## config.mk

```make
export PLATFORM = ihp-sg13g2
export DESIGN_NAME = dzcpu_useq
export DESIGN_NICKNAME = d
export VERILOG_FILES = /design/src/rtl/dzcpu_useq_pkg.sv /design/src/rtl/dzcpu_useq.sv
export SDC_FILE = /design/constraint.sdc
export NUM_CORES = 1
export LEC_CHECK = 0
export ABC_AREA = 1
export BUFFER_PORTS_ARGS = -buffer_cell sg13g2_buf_1
export CAP_MARGIN = 20
export CORE_MARGIN = 24
export CORE_UTILIZATION = 44
export DETAILED_ROUTE_END_ITERATION = 12
export PLACE_DENSITY = 0.78
export SLEW_MARGIN = 20
export SYNTH_ARGS = -nofsm -noshare
export SYNTH_HDL_FRONTEND = slang
export SYNTH_SLANG_ARGS = --single-unit
```

## constraint.sdc

```tcl
create_clock -name iClock -period 1.4 [get_ports iClock]
set_input_delay 0.07 -clock iClock [delete_from_list [all_inputs] [get_ports iClock]]
set_output_delay 0.07 -clock iClock [all_outputs]
set_load 0.03 [all_outputs]
```

## src/rtl/dzcpu_useq_pkg.sv

```systemverilog
// Shared microcode encodings for the dzcpu micro-sequencer.
// Values match the uop ROM's flow and command defines.
package dzcpu_useq_pkg;

  localparam logic [2:0] FlowOp      = 3'd0;
  localparam logic [2:0] FlowInc     = 3'd1;
  localparam logic [2:0] FlowEof     = 3'd2;
  localparam logic [2:0] FlowIncEof  = 3'd3;
  localparam logic [2:0] FlowIncEofZ = 3'd4;

  localparam int unsigned UopFlowHi = 11;
  localparam int unsigned UopFlowLo = 9;
  localparam int unsigned UopCmdHi  = 8;
  localparam int unsigned UopCmdLo  = 4;
  localparam int unsigned UopOpndHi = 3;
  localparam int unsigned UopOpndLo = 0;

  localparam logic [4:0] CmdJcb = 5'h1F;

  localparam logic [0:0] StDispatch = 1'b0;
  localparam logic [0:0] StExec     = 1'b1;

endpackage

```

## src/rtl/dzcpu_useq.sv

```systemverilog
// Micro-sequencer: maps fetched opcodes to a micro-PC via the external LUTs,
// then walks the uop ROM one uop per cycle honouring flow control and stalls.
module dzcpu_useq
  import dzcpu_useq_pkg::*;
#(
  parameter int unsigned UPC_W  = 8,
  parameter int unsigned UOP_W  = 12,
  parameter int unsigned ICNT_W = 16
) (
  input  logic              iClock,
  input  logic              iReset,
  input  logic [7:0]        iMop,
  input  logic              iMopValid,
  input  logic [UPC_W-1:0]  iFlowIdx,
  input  logic [UPC_W-1:0]  iCbFlowIdx,
  output logic [UPC_W-1:0]  oUopAddr,
  input  logic [UOP_W-1:0]  iUop,
  input  logic              iFlagZ,
  input  logic              iUopStall,
  output logic [UOP_W-1:0]  oUop,
  output logic              oUopValid,
  output logic              oIncPc,
  output logic              oFetchReq,
  output logic [ICNT_W-1:0] oInstrCount,
  output logic              oUcodeErr
);

  logic [0:0]        state_q, state_d;
  logic [UPC_W-1:0]  upc_q, upc_d;
  logic [ICNT_W-1:0] icnt_q, icnt_d;
  logic              err_q, err_d;

  logic [2:0] flow;
  logic [4:0] cmd;
  logic       exec, is_jcb, retire, upc_max;
  logic       inc_pc, do_eof, do_next;
  logic       unused_mop;

  assign flow    = iUop[UopFlowHi:UopFlowLo];
  assign cmd     = iUop[UopCmdHi:UopCmdLo];
  assign exec    = (state_q == StExec);
  assign is_jcb  = (cmd == CmdJcb);
  // jcb needs the CB byte on the bus; without it the uop waits like a stall.
  assign retire  = exec && !iUopStall && (!is_jcb || iMopValid);
  assign upc_max = &upc_q;
  // The opcode byte itself is only consumed by the external LUTs.
  assign unused_mop = ^iMop;

  always_comb begin
    state_d = state_q;
    upc_d   = upc_q;
    icnt_d  = icnt_q;
    err_d   = err_q;
    inc_pc  = 1'b0;
    do_eof  = 1'b0;
    do_next = 1'b0;
    if (!exec) begin
      if (iMopValid) begin
        upc_d   = iFlowIdx;
        state_d = StExec;
      end
    end else if (retire) begin
      case (flow)
        FlowOp:      do_next = 1'b1;
        FlowInc:     begin inc_pc = 1'b1; do_next = 1'b1; end
        FlowEof:     do_eof = 1'b1;
        FlowIncEof:  begin inc_pc = 1'b1; do_eof = 1'b1; end
        FlowIncEofZ: begin
          inc_pc = 1'b1;
          if (iFlagZ) do_eof = 1'b1;
          else        do_next = 1'b1;
        end
        default:     begin do_eof = 1'b1; err_d = 1'b1; end
      endcase
      if (is_jcb) begin
        upc_d = iCbFlowIdx;
      end else if (do_eof) begin
        state_d = StDispatch;
        icnt_d  = icnt_q + ICNT_W'(1);
      end else if (do_next) begin
        if (upc_max) begin
          err_d   = 1'b1;
          state_d = StDispatch;
        end else begin
          upc_d = upc_q + UPC_W'(1);
        end
      end
    end
  end

  always_ff @(posedge iClock) begin
    if (iReset) begin
      state_q <= StDispatch;
      upc_q   <= '0;
      icnt_q  <= '0;
      err_q   <= 1'b0;
    end else begin
      state_q <= state_d;
      upc_q   <= upc_d;
      icnt_q  <= icnt_d;
      err_q   <= err_d;
    end
  end

  assign oUopAddr    = upc_q;
  assign oUopValid   = exec;
  assign oUop        = exec ? iUop : '0;
  assign oIncPc      = inc_pc;
  assign oFetchReq   = !exec;
  assign oInstrCount = icnt_q;
  assign oUcodeErr   = err_q;

endmodule

```

==> metrics.txt, run 1 <==
outcome finished, violations left; failing checks setup timing; # setup viols final 1; Hold Path Origin iUopStall; Post-Syn Area about 2900 um2; first-pass GRT wire length 10.2 mm; final antenna-violating net count 0; clock tree from TritonCTS built; Worst Tran Pin Value between 0.15 and 0.2 ns; required time of the critical path between 1 and 1.5 ns; Max VDD drop 3.09 mV; DRC 0; clock sinks 26; Place WS 0.00973 ns; sw power 331 uW; Unique masters post-synth 26; post-synthesis mux area share 0; Top Usage Layer GRT Metal2; Synth-to-Final Area Change 35.2%; placed inst area 3680 um2; internal power 1.27 mW; worst skew pair latency 0.19 ns; placed insts 336; Clk pwr share 0.186; commonest non-fill, non-tap cell in the layout buf_1; # diodes 0; r2r endpoint oInstrCount[14]; power density cells approximately 400 nW/um2; largest net degree at the start of global routing 9; core area 6130 um2; share of synthesized cell area in and, or, nand and nor gates 0.303; GR Layer Usage Metal2 0.159; largest family of logic cells by synthesized area simple AND/OR/NAND/NOR gates; initial core utilization 0.475; GRT overflow 0; Final HPWL DP 5.78 mm; die area roughly 17000 um2; Clock Skew between 0.003 and 0.004 ns; data arrival time of the worst path 1.49 ns; Final Cycle Share 1.01; Sw Share 0.206; Synth Warn # 1; R2R setup slack -0.02 ns; Final Net Count 396; post-layout util 0.642; Wirelength per Cell between 15 and 20 um; Final Hold Viols 0; CP startpoint oInstrCount[0]; Die W around 130 um; post-route design area a little under 4000 um2; vias per cell 4.67; Ports 81; Taps Inserted 0; Metal4 Usage GRT 0; Tmin final 1.42 ns; HP Class in2reg; XOR/XNOR share of the synthesized area 0.00498; syn_area_per_cell between 10 and 15 um2; Worst slew margin 0.927; CTS Hold Bufs 0; clk buf depth 2; Layout Cells excl Fill 356; Worst R2R Start oInstrCount[0]; max-fanout violation count 0; GPL Wtd Cong 0.521; total number of vias roughly 1700; drt pass-1 iters 4; FP Rows 20; post-synthesis compound-gate area fraction 0.133; Crit Path Category reg2reg; Reg2Reg Depth 9; clk slew on worst S/H paths ~0.05 ns; crit path max fanout 5; flops & latches, synth 26; startpoint types flip-flop; max-cap violations 0; Num CTS Buffers 5; setup TNS -0.0157 ns; Tot GR Track Use 0.0570; ratio of cells with drive above 1 in the final layout 0.104; crit end category flip-flop; Metal3 Use GR 0.0785; Combinational Power Share 0.157; Cells after Synth 224; max frequency 706 MHz; part of the Yosys area used for sequential elements 0.437; DR iter-0 viols 79; Filler Cells Inserted roughly 360; I/O Buffers 72; initial antenna violation count 0; vias in the first global route 1634; Post-Route WL 6.94 mm; clock root buffer master buf_4; crit path capture oInstrCount[14]; H-tree depth 2; worst setup margin -0.0157 ns; height of the die ~130 um; RSZ-0062 raised after global routing true; LEAKAGE 147 nW; Flop pwr share 0.657; Max Transition Viols Final 0; highest-count cells in the layout ignoring fill and taps buf_1, inv_1, nand2_1
==> critical path: stages, from the launching register on <==
cell	delay [ns]
dfrbpq_2	0.21
nand2_2	0.06
nor3_2	0.10
nand4_1	0.16
nor3_2	0.14
nand4_1	0.20
nor3_2	0.19
and2_1	0.16
nor2_2	0.04
nor2_2	0.04
==> cells in the mapped netlist <==
master / count / area [um2]
nor2_1: 28 / 203
a221oi_1: 1 / 14.5
buf_16: 1 / 45.4
tiehi: 1 / 7.26
and2_1: 1 / 9.07
nand2_1: 32 / 232
nand2b_2: 1 / 14.5
nor3_2: 2 / 32.7
nor2_2: 3 / 32.7
a22oi_1: 4 / 43.4
nand4_1: 2 / 21.8
buf_4: 1 / 14.5
xor2_1: 1 / 14.5
nand2_2: 3 / 32.7
nor3_1: 17 / 154
nor2b_2: 1 / 12.7
nand3_1: 8 / 72.6
o21ai_1: 16 / 145
inv_8: 1 / 18.1
dfrbpq_1: 26 / 1270
nor2b_1: 2 / 18.1
inv_1: 43 / 234
a21oi_1: 16 / 145
nand2b_1: 5 / 45.4
buf_1: 5 / 36.3
a21o_1: 3 / 38.1
==> power groups by stage <==
stage | logic, mW | clock network, mW | registers [mW]
finish | 0.252 | 0.299 | 1.05
global route | 0.281 | 0.336 | 1.06
CTS | 0.238 | 0.310 | 1.05
detailed placement | 0.237 | 0 | 1.07
global placement | 0.233 | 0 | 1.07
floorplan | 0.137 | 0 | 1.09
==> flip-flops by register name (all words and copies together) (netlist names) <==
signal and flops:
oInstrCount 16, oUopAddr 8, oUcodeErr 1, oUopValid 1
==> timing repair <==
action,CTS,global route
endpoints found under the setup margin,2,14
setup buffers,3,10
pin swaps,2,12
gates resized for setup,1,18
==> cell type report <==
| cell class | count | area [um2] | share of cell area |
|---|---|---|---|
| clock buffer | 6 | 79.8 | 0.0203 |
| clock inverter | 2 | 10.9 | 0.00276 |
| inverter | 44 | 254 | 0.0645 |
| multi-input combinational | 146 | 1320 | 0.336 |
| sequential | 26 | 1290 | 0.327 |
| tie | 26 | 189 | 0.0479 |
| timing repair buffer | 106 | 793 | 0.201 |
==> per-stage QoR <==
| stage | total power, mW | hold slack, ns |
|---|---|---|
| CTS | 1.60 | 0.0694 |
| global placement | 1.30 | 0.281 |
| finish | 1.61 | 0.0809 |
| detailed placement | 1.30 | 0.278 |
| global route | 1.67 | 0.116 |
| floorplan | 1.23 | 0.185 |
==> how the worst min path moves through the flow <==
stage / depth (start not counted) / to
6_report: 3 / oUopValid
2_1_floorplan: 2 / oUopValid
3_5_place_dp: 3 / oUopValid
4_1_cts: 3 / oUopValid
5_1_grt: 3 / oUopValid
3_3_place_gp: 3 / oUopValid
==> kinds of logic after synthesis <==
group,Yosys count
and+or+nand+nor,105
buffers and inverters,51
xor gates and xnor gates,1
DFF,26
other,1
AOI/OAI and AO/OA,40
==> layer usage <==
layer	up-vias	routed length (um)
Metal2	668	4050
Metal3	28	2740
Metal5	-	0
Metal4	0	139
Metal1	966	-
(Power assumes the default switching activity.)
==> run 2, diff against run 1 <==
Settings changed: PLACE_DENSITY 0.78 to default, PLACE_DENSITY_LB_ADDON from default to 0.12.
==> run 2 against run 1 <==
Clock power shrank 3%. Combinational power is essentially flat. Setup slack better by 0.054 ns. Count of clock-buffer cells in the layout shrank 1. Register-to-register slack improved by 0.05 ns. Power shrank 0.27%. Die area is the same. Via count increased by 5.2%. Design area grew 2.1%. The run now ends clean. Non-clock buffer count up 11.
==> metrics.txt, run 2 (synthesis gave the netlist of run 1 again) <==
outcome completed; Worst R2R Start oInstrCount[0]; Final Cycle Share 0.973 (-0.0383); Reg2Reg Depth 10 (+1); final antenna-violating net count 0 (unchanged); post-route design area 4020 um2 (+2.1%); Die W 129 um (unchanged); Largest register FFs 16 (unchanged); Ports 81 (unchanged); Taps Inserted 0 (unchanged); max frequency 734 MHz (+3.9%); placed inst area 3700 um2 (+0.44%); Post-Route WL 7.05 mm (+1.6%); clock root buffer master buf_4; vias per cell 4.78 (+2.3%); Crit Path Category reg2reg; Worst Tran Pin Value 0.163 ns (-0.0212 ns); total number of vias 1748 (+5.2%); ratio of cells with drive above 1 in the final layout 0.104 (-0.000107); commonest non-fill, non-tap cell in the layout buf_1; highest-count cells in the layout ignoring fill and taps buf_1, inv_1, nand2_1; max-cap violations 0 (unchanged); height of the die 129 um (unchanged); initial core utilization 0.475 (unchanged); DRC 0 (unchanged); largest net degree at the start of global routing 9 (unchanged); power density cells 398 nW/um2 (-2.3%); Wirelength per Cell 19.3 um (-1.1%); Final HPWL DP 5.80 mm (+0.44%); DR iter-0 viols 92 (+16%); Clock Skew 0.00338 ns (-0.000216 ns); internal power 1.27 mW (-0.42%); vias in the first global route 1719 (+5.2%); Flop pwr share 0.660 (+0.003); Tmin final 1.36 ns (-0.0536 ns); CTS Hold Bufs 0 (unchanged); wire length on Metal4 125 um (-10%); Tot GR Track Use 0.0568 (-0.000248); Num CTS Buffers 5 (unchanged); Synth-to-Final Area Change 38.0%; LEAKAGE 148 nW (+0.54%); max-fanout violation count 0 (unchanged); GRT overflow 0 (unchanged); initial antenna violation count 0 (unchanged); startpoint types flip-flop; clk buf depth 2 (unchanged); RSZ-0062 raised after global routing true; Max VDD drop 3.68 mV (+19%); r2r endpoint oInstrCount[13]; Final Hold Viols 0 (unchanged); # setup viols final 0 (-1); die area 16700 um2 (unchanged); Metal3 Wirelength 3.15 mm (+15%); Final Net Count 407 (+2.8%); I/O Buffers 72 (unchanged); clk slew on worst S/H paths 0.05 ns (about the same); clock sinks 26 (unchanged); Clk pwr share 0.181 (-0.005); HP Class in2reg; Worst slew margin 0.935 (+0.00845); Sw Share 0.207 (+0.00124); data arrival time of the worst path 1.43 ns (-0.06 ns); H-tree depth 2 (unchanged); crit path capture oInstrCount[13]; FP Rows 20 (unchanged); first-pass GRT wire length 10.4 mm (+2.6%); required time of the critical path 1.46 ns (-0.02 ns); drt pass-1 iters 4 (unchanged); crit end category flip-flop; core area 6130 um2 (unchanged); wl on Metal2 3.78 mm (-6.8%); clock tree from TritonCTS built; post-layout util 0.655 (+0.0133); sw power 332 uW (+0.33%); crit path max fanout 4 (-1); GPL Wtd Cong 0.526 (+0.88%); worst skew pair latency 0.19 ns (about the same); Max Transition Viols Final 0 (unchanged); # diodes 0 (unchanged); CP startpoint oInstrCount[0]; Combinational Power Share 0.159 (+0.002); R2R setup slack 0.04 ns (+0.05 ns)
-- run 2: cell types whose count changed in the layout (fill, tap and decap cells not counted), sizes merged --
cell	previous run	this run
buf	112	122
-- run 2: power by group through the flow --
stage / clock, mW / combinational [mW] / sequential (mW)
after detailed placement: 0 / 0.238 / 1.07
after global placement: 0 / 0.237 / 1.07
after global routing: 0.327 / 0.287 / 1.06
after CTS: 0.299 / 0.240 / 1.05
after floorplan: 0 / 0.137 / 1.09
final: 0.290 / 0.254 / 1.06
-- run 2: worst min path at each step --
stage | start | endpoint | slack (ns) | cells after the start
global route | iReset | oUcodeErr | 0.11 | 2
detailed placement | iUopStall | oUopValid | 0.28 | 3
finish | iUopStall | oUopValid | 0.08 | 3
floorplan | iUopStall | oUopValid | 0.18 | 2
global placement | iUopStall | oUopValid | 0.28 | 3
CTS | iUopStall | oUopValid | 0.07 | 3
-- run 2: worst max-delay path, cell delays in order, from the launching register on --
cell      delay, ns
dfrbpq_2       0.19
nand2_2        0.05
nor3_2         0.11
nand4_1        0.15
nor3_2         0.14
nand4_1        0.11
buf_2          0.11
nor3_2         0.13
buf_1          0.12
nor2_1         0.05
nor3_2         0.07
-- run 2: layout make-up --
type | count | area (um2)
Timing Repair Buffer | 117 | 869
Clock buffer | 5 | 72.6
Tie cell | 26 | 189
Clock inverter | 2 | 10.9
Sequential cell | 26 | 1290
Multi-Input combinational cell | 146 | 1340
Fill cell | 338 | 2110
Inverter | 44 | 252
-- run 2: metal layers --
metal	global-route usage	share of wire
Metal2	0.141	0.54
Metal3	0.0921	0.45
Metal4	0	0.018
Metal5	0	0
-- run 2: stage by stage --
stage | worst slack [ns] | setup TNS, ns | std cells | hold slack (ns) | power (mW)
floorplan | -0.00215 | -0.00215 | 249 | 0.185 | 1.23
global placement | 0.0433 | 0 | 336 | 0.284 | 1.30
detailed placement | 0.00559 | 0 | 336 | 0.277 | 1.31
CTS | 0.000244 | 0 | 355 | 0.0707 | 1.59
global route | -0.0931 | -0.417 | 366 | 0.110 | 1.67
finish | 0.0379 | 0 | 366 | 0.0832 | 1.60
-- run 2: repair_timing --
item                                    CTS  global route
cloned                                    0             0
endpoints found under the setup margin    3            15
pin swaps                                 4            14
setup buffers                            12            16
gates resized for setup                   2            16
==> run 3, diff against run 2 <==
Settings changed: CORE_UTILIZATION 44 to 53.
Clock period 1.4 ns to 1.6 ns, I/O delays scaled along.
==> run 3 against run 2 <==
Clock power down 12%. Utilization up 11 points. Hold slack better by 0.0043 ns. Sequential cell count unchanged. Clock skew up 0.0018 ns. Combinational power down 17%. Sequential power down 13%. Critical endpoint is now oInstrCount[14]. Largest cell class unchanged. Largest power group unchanged.
==> metrics.txt, run 3 (synthesis gave the netlist of run 1 again) <==
core area 5030 um2 (-18%); Multi-input gate area 1300 um2 (-2.7%); CP startpoint oInstrCount[1]; initial core utilization 0.579 (+0.104); height of the die 122 um (-5.6%); Final HPWL DP 5.53 mm (-4.7%); final antenna-violating net count 0 (unchanged); # diodes 0 (unchanged); Synth-to-Final Area Change 31.9%; clk buf depth 2 (unchanged); LEAKAGE 89.2 nW (-40%); vias in the first global route 1552 (-9.7%); wire length on Metal4 102 um (-18%); H-tree depth 2 (unchanged); required time of the critical path 1.68 ns (+0.22 ns); placed inst area 3610 um2 (-2.3%); Tot GR Track Use 0.0607 (+0.00387); post-route design area 3840 um2 (-4.4%); R2R setup slack 0.10 ns (+0.07 ns); GRT overflow 0 (unchanged); DR iter-0 viols 100 (+8.7%); Wirelength per Cell 19.4 um (+0.46%); data arrival time of the worst path 1.57 ns (+0.14 ns); ratio of cells with drive above 1 in the final layout 0.0690 (-0.0349); Max Transition Viols Final 0 (unchanged); Crit Path Category reg2reg; hold path depth 3 (unchanged); Tmin final 1.50 ns (+0.133 ns); drt pass-1 iters 4 (unchanged); crit end category flip-flop; HP Class in2reg; Clock Skew 0.00521 ns (+0.00183 ns); critical-path cell list nand2_2 > nor3_2 > nand4_1 > nor3_2 > nand4_1 > nor3_2 > and2_1 > nor2_1 > nor2_2; clock tree from TritonCTS built; Ports 81 (unchanged); slowest CP cell dfrbpq_2; Die W 122 um (-5.6%); clock root buffer master buf_4; Worst Tran Pin Value 0.179 ns (+0.0159 ns); max-fanout violation count 0 (unchanged); die area 14900 um2 (-11%); Metal3 Wirelength 2.68 mm (-15%); FP Rows 18 (-10%); GPL Wtd Cong 0.544 (+3.4%); DRC 0 (unchanged); sequential cell area 1280 um2 (-0.56%); post-layout util 0.764 (+0.108); wl on Metal2 3.96 mm (+4.7%); Worst R2R Start oInstrCount[1]; CTS Hold Bufs 0 (unchanged); Final Net Count 389 (-4.4%); Hold Path Origin iUopStall; Worst Hold Endpoint oUopValid; clk slew on worst S/H paths 0.05 ns (about the same); max frequency 669 MHz (-8.9%); total chip power 1.39 mW (-13%); delay-heaviest family, CP simple AND/OR/NAND/NOR gates; max-cap violations 0 (unchanged); worst skew pair latency 0.19 ns (about the same); I/O Buffers 72 (unchanged); Largest register FFs 16 (unchanged); r2r endpoint oInstrCount[14]; Final Hold Viols 0 (unchanged); highest-count cells in the layout ignoring fill and taps buf_1, inv_1, nand2_1; outcome completed; startpoint types flip-flop; max incr delay on CP 0.21 ns (+0.02 ns); initial antenna violation count 0 (unchanged); # setup viols final 0 (unchanged); Filler Cells Inserted 253 (-25%); Taps Inserted 0 (unchanged); Post-Route WL 6.73 mm (-4.5%); Crit path top cell by count nor3_2; total number of vias 1659 (-5.1%); commonest non-fill, non-tap cell in the layout buf_1; power density cells 361 nW/um2 (-9.3%); worst path bufs/invs 0 (-2); first-pass GRT wire length 9.79 mm (-6.2%); Worst slew margin 0.929 (-0.00635); Num CTS Buffers 5 (unchanged); Max VDD drop 2.97 mV (-19%); Reg2Reg Depth 9 (-1); vias per cell 4.77 (-0.18%); largest net degree at the start of global routing 9 (unchanged); Final Cycle Share 0.935 (-0.0382); clock sinks 26 (unchanged); crit path max fanout 5 (+1)
run 3: routing by layer:
| metal | track usage | share of wire |
|---|---|---|
| Metal5 | 0 | 0 |
| Metal4 | 0 | 0.015 |
| Metal3 | 0.0850 | 0.40 |
| Metal2 | 0.168 | 0.59 |
run 3: layout make-up:
type                            count  share of cell area
Multi-Input combinational cell    146               0.339
Sequential cell                    26               0.333
Timing Repair Buffer               99               0.191
Inverter                           44              0.0657
Tie cell                           26              0.0491
Clock buffer                        5              0.0189
Clock inverter                      2             0.00283
run 3: worst min-delay path: cells and delay by family:
kind                   cells  cell delay, ns
buffers and inverters      1            0.07
and+or+nand+nor            2            0.09
run 3: worst max-delay path by stage:
stage	cells after the start	to	slack, ns
2_1_floorplan	10	oInstrCount[14]	0.15
3_3_place_gp	11	oUopAddr[2]	0.11
3_5_place_dp	11	oUopAddr[2]	0.08
4_1_cts	11	oUopAddr[1]	0.06
5_1_grt	9	oInstrCount[15]	-0.03
6_report	9	oInstrCount[14]	0.10
run 3: power breakdown:
part | internal [mW] | switching, mW
Combinational | 0.0739 | 0.136
Clock | 0.119 | 0.135
Sequential | 0.908 | 0.0146
run 3: metrics by stage:
stage / hold WS [ns] / std cells / setup WS, ns / setup TNS [ns]
floorplan: 0.195 / 249 / 0.145 / 0
global placement: 0.283 / 326 / 0.115 / 0
detailed placement: 0.280 / 326 / 0.0797 / 0
CTS: 0.0754 / 333 / 0.0595 / 0
global route: 0.0781 / 348 / -0.0275 / -0.0938
finish: 0.0875 / 348 / 0.104 / 0
run 3: repair_timing:
item,4_1_cts,5_1_grt
setup endpoints to repair,0,11
resized for setup,0,8
setup buffers,0,15
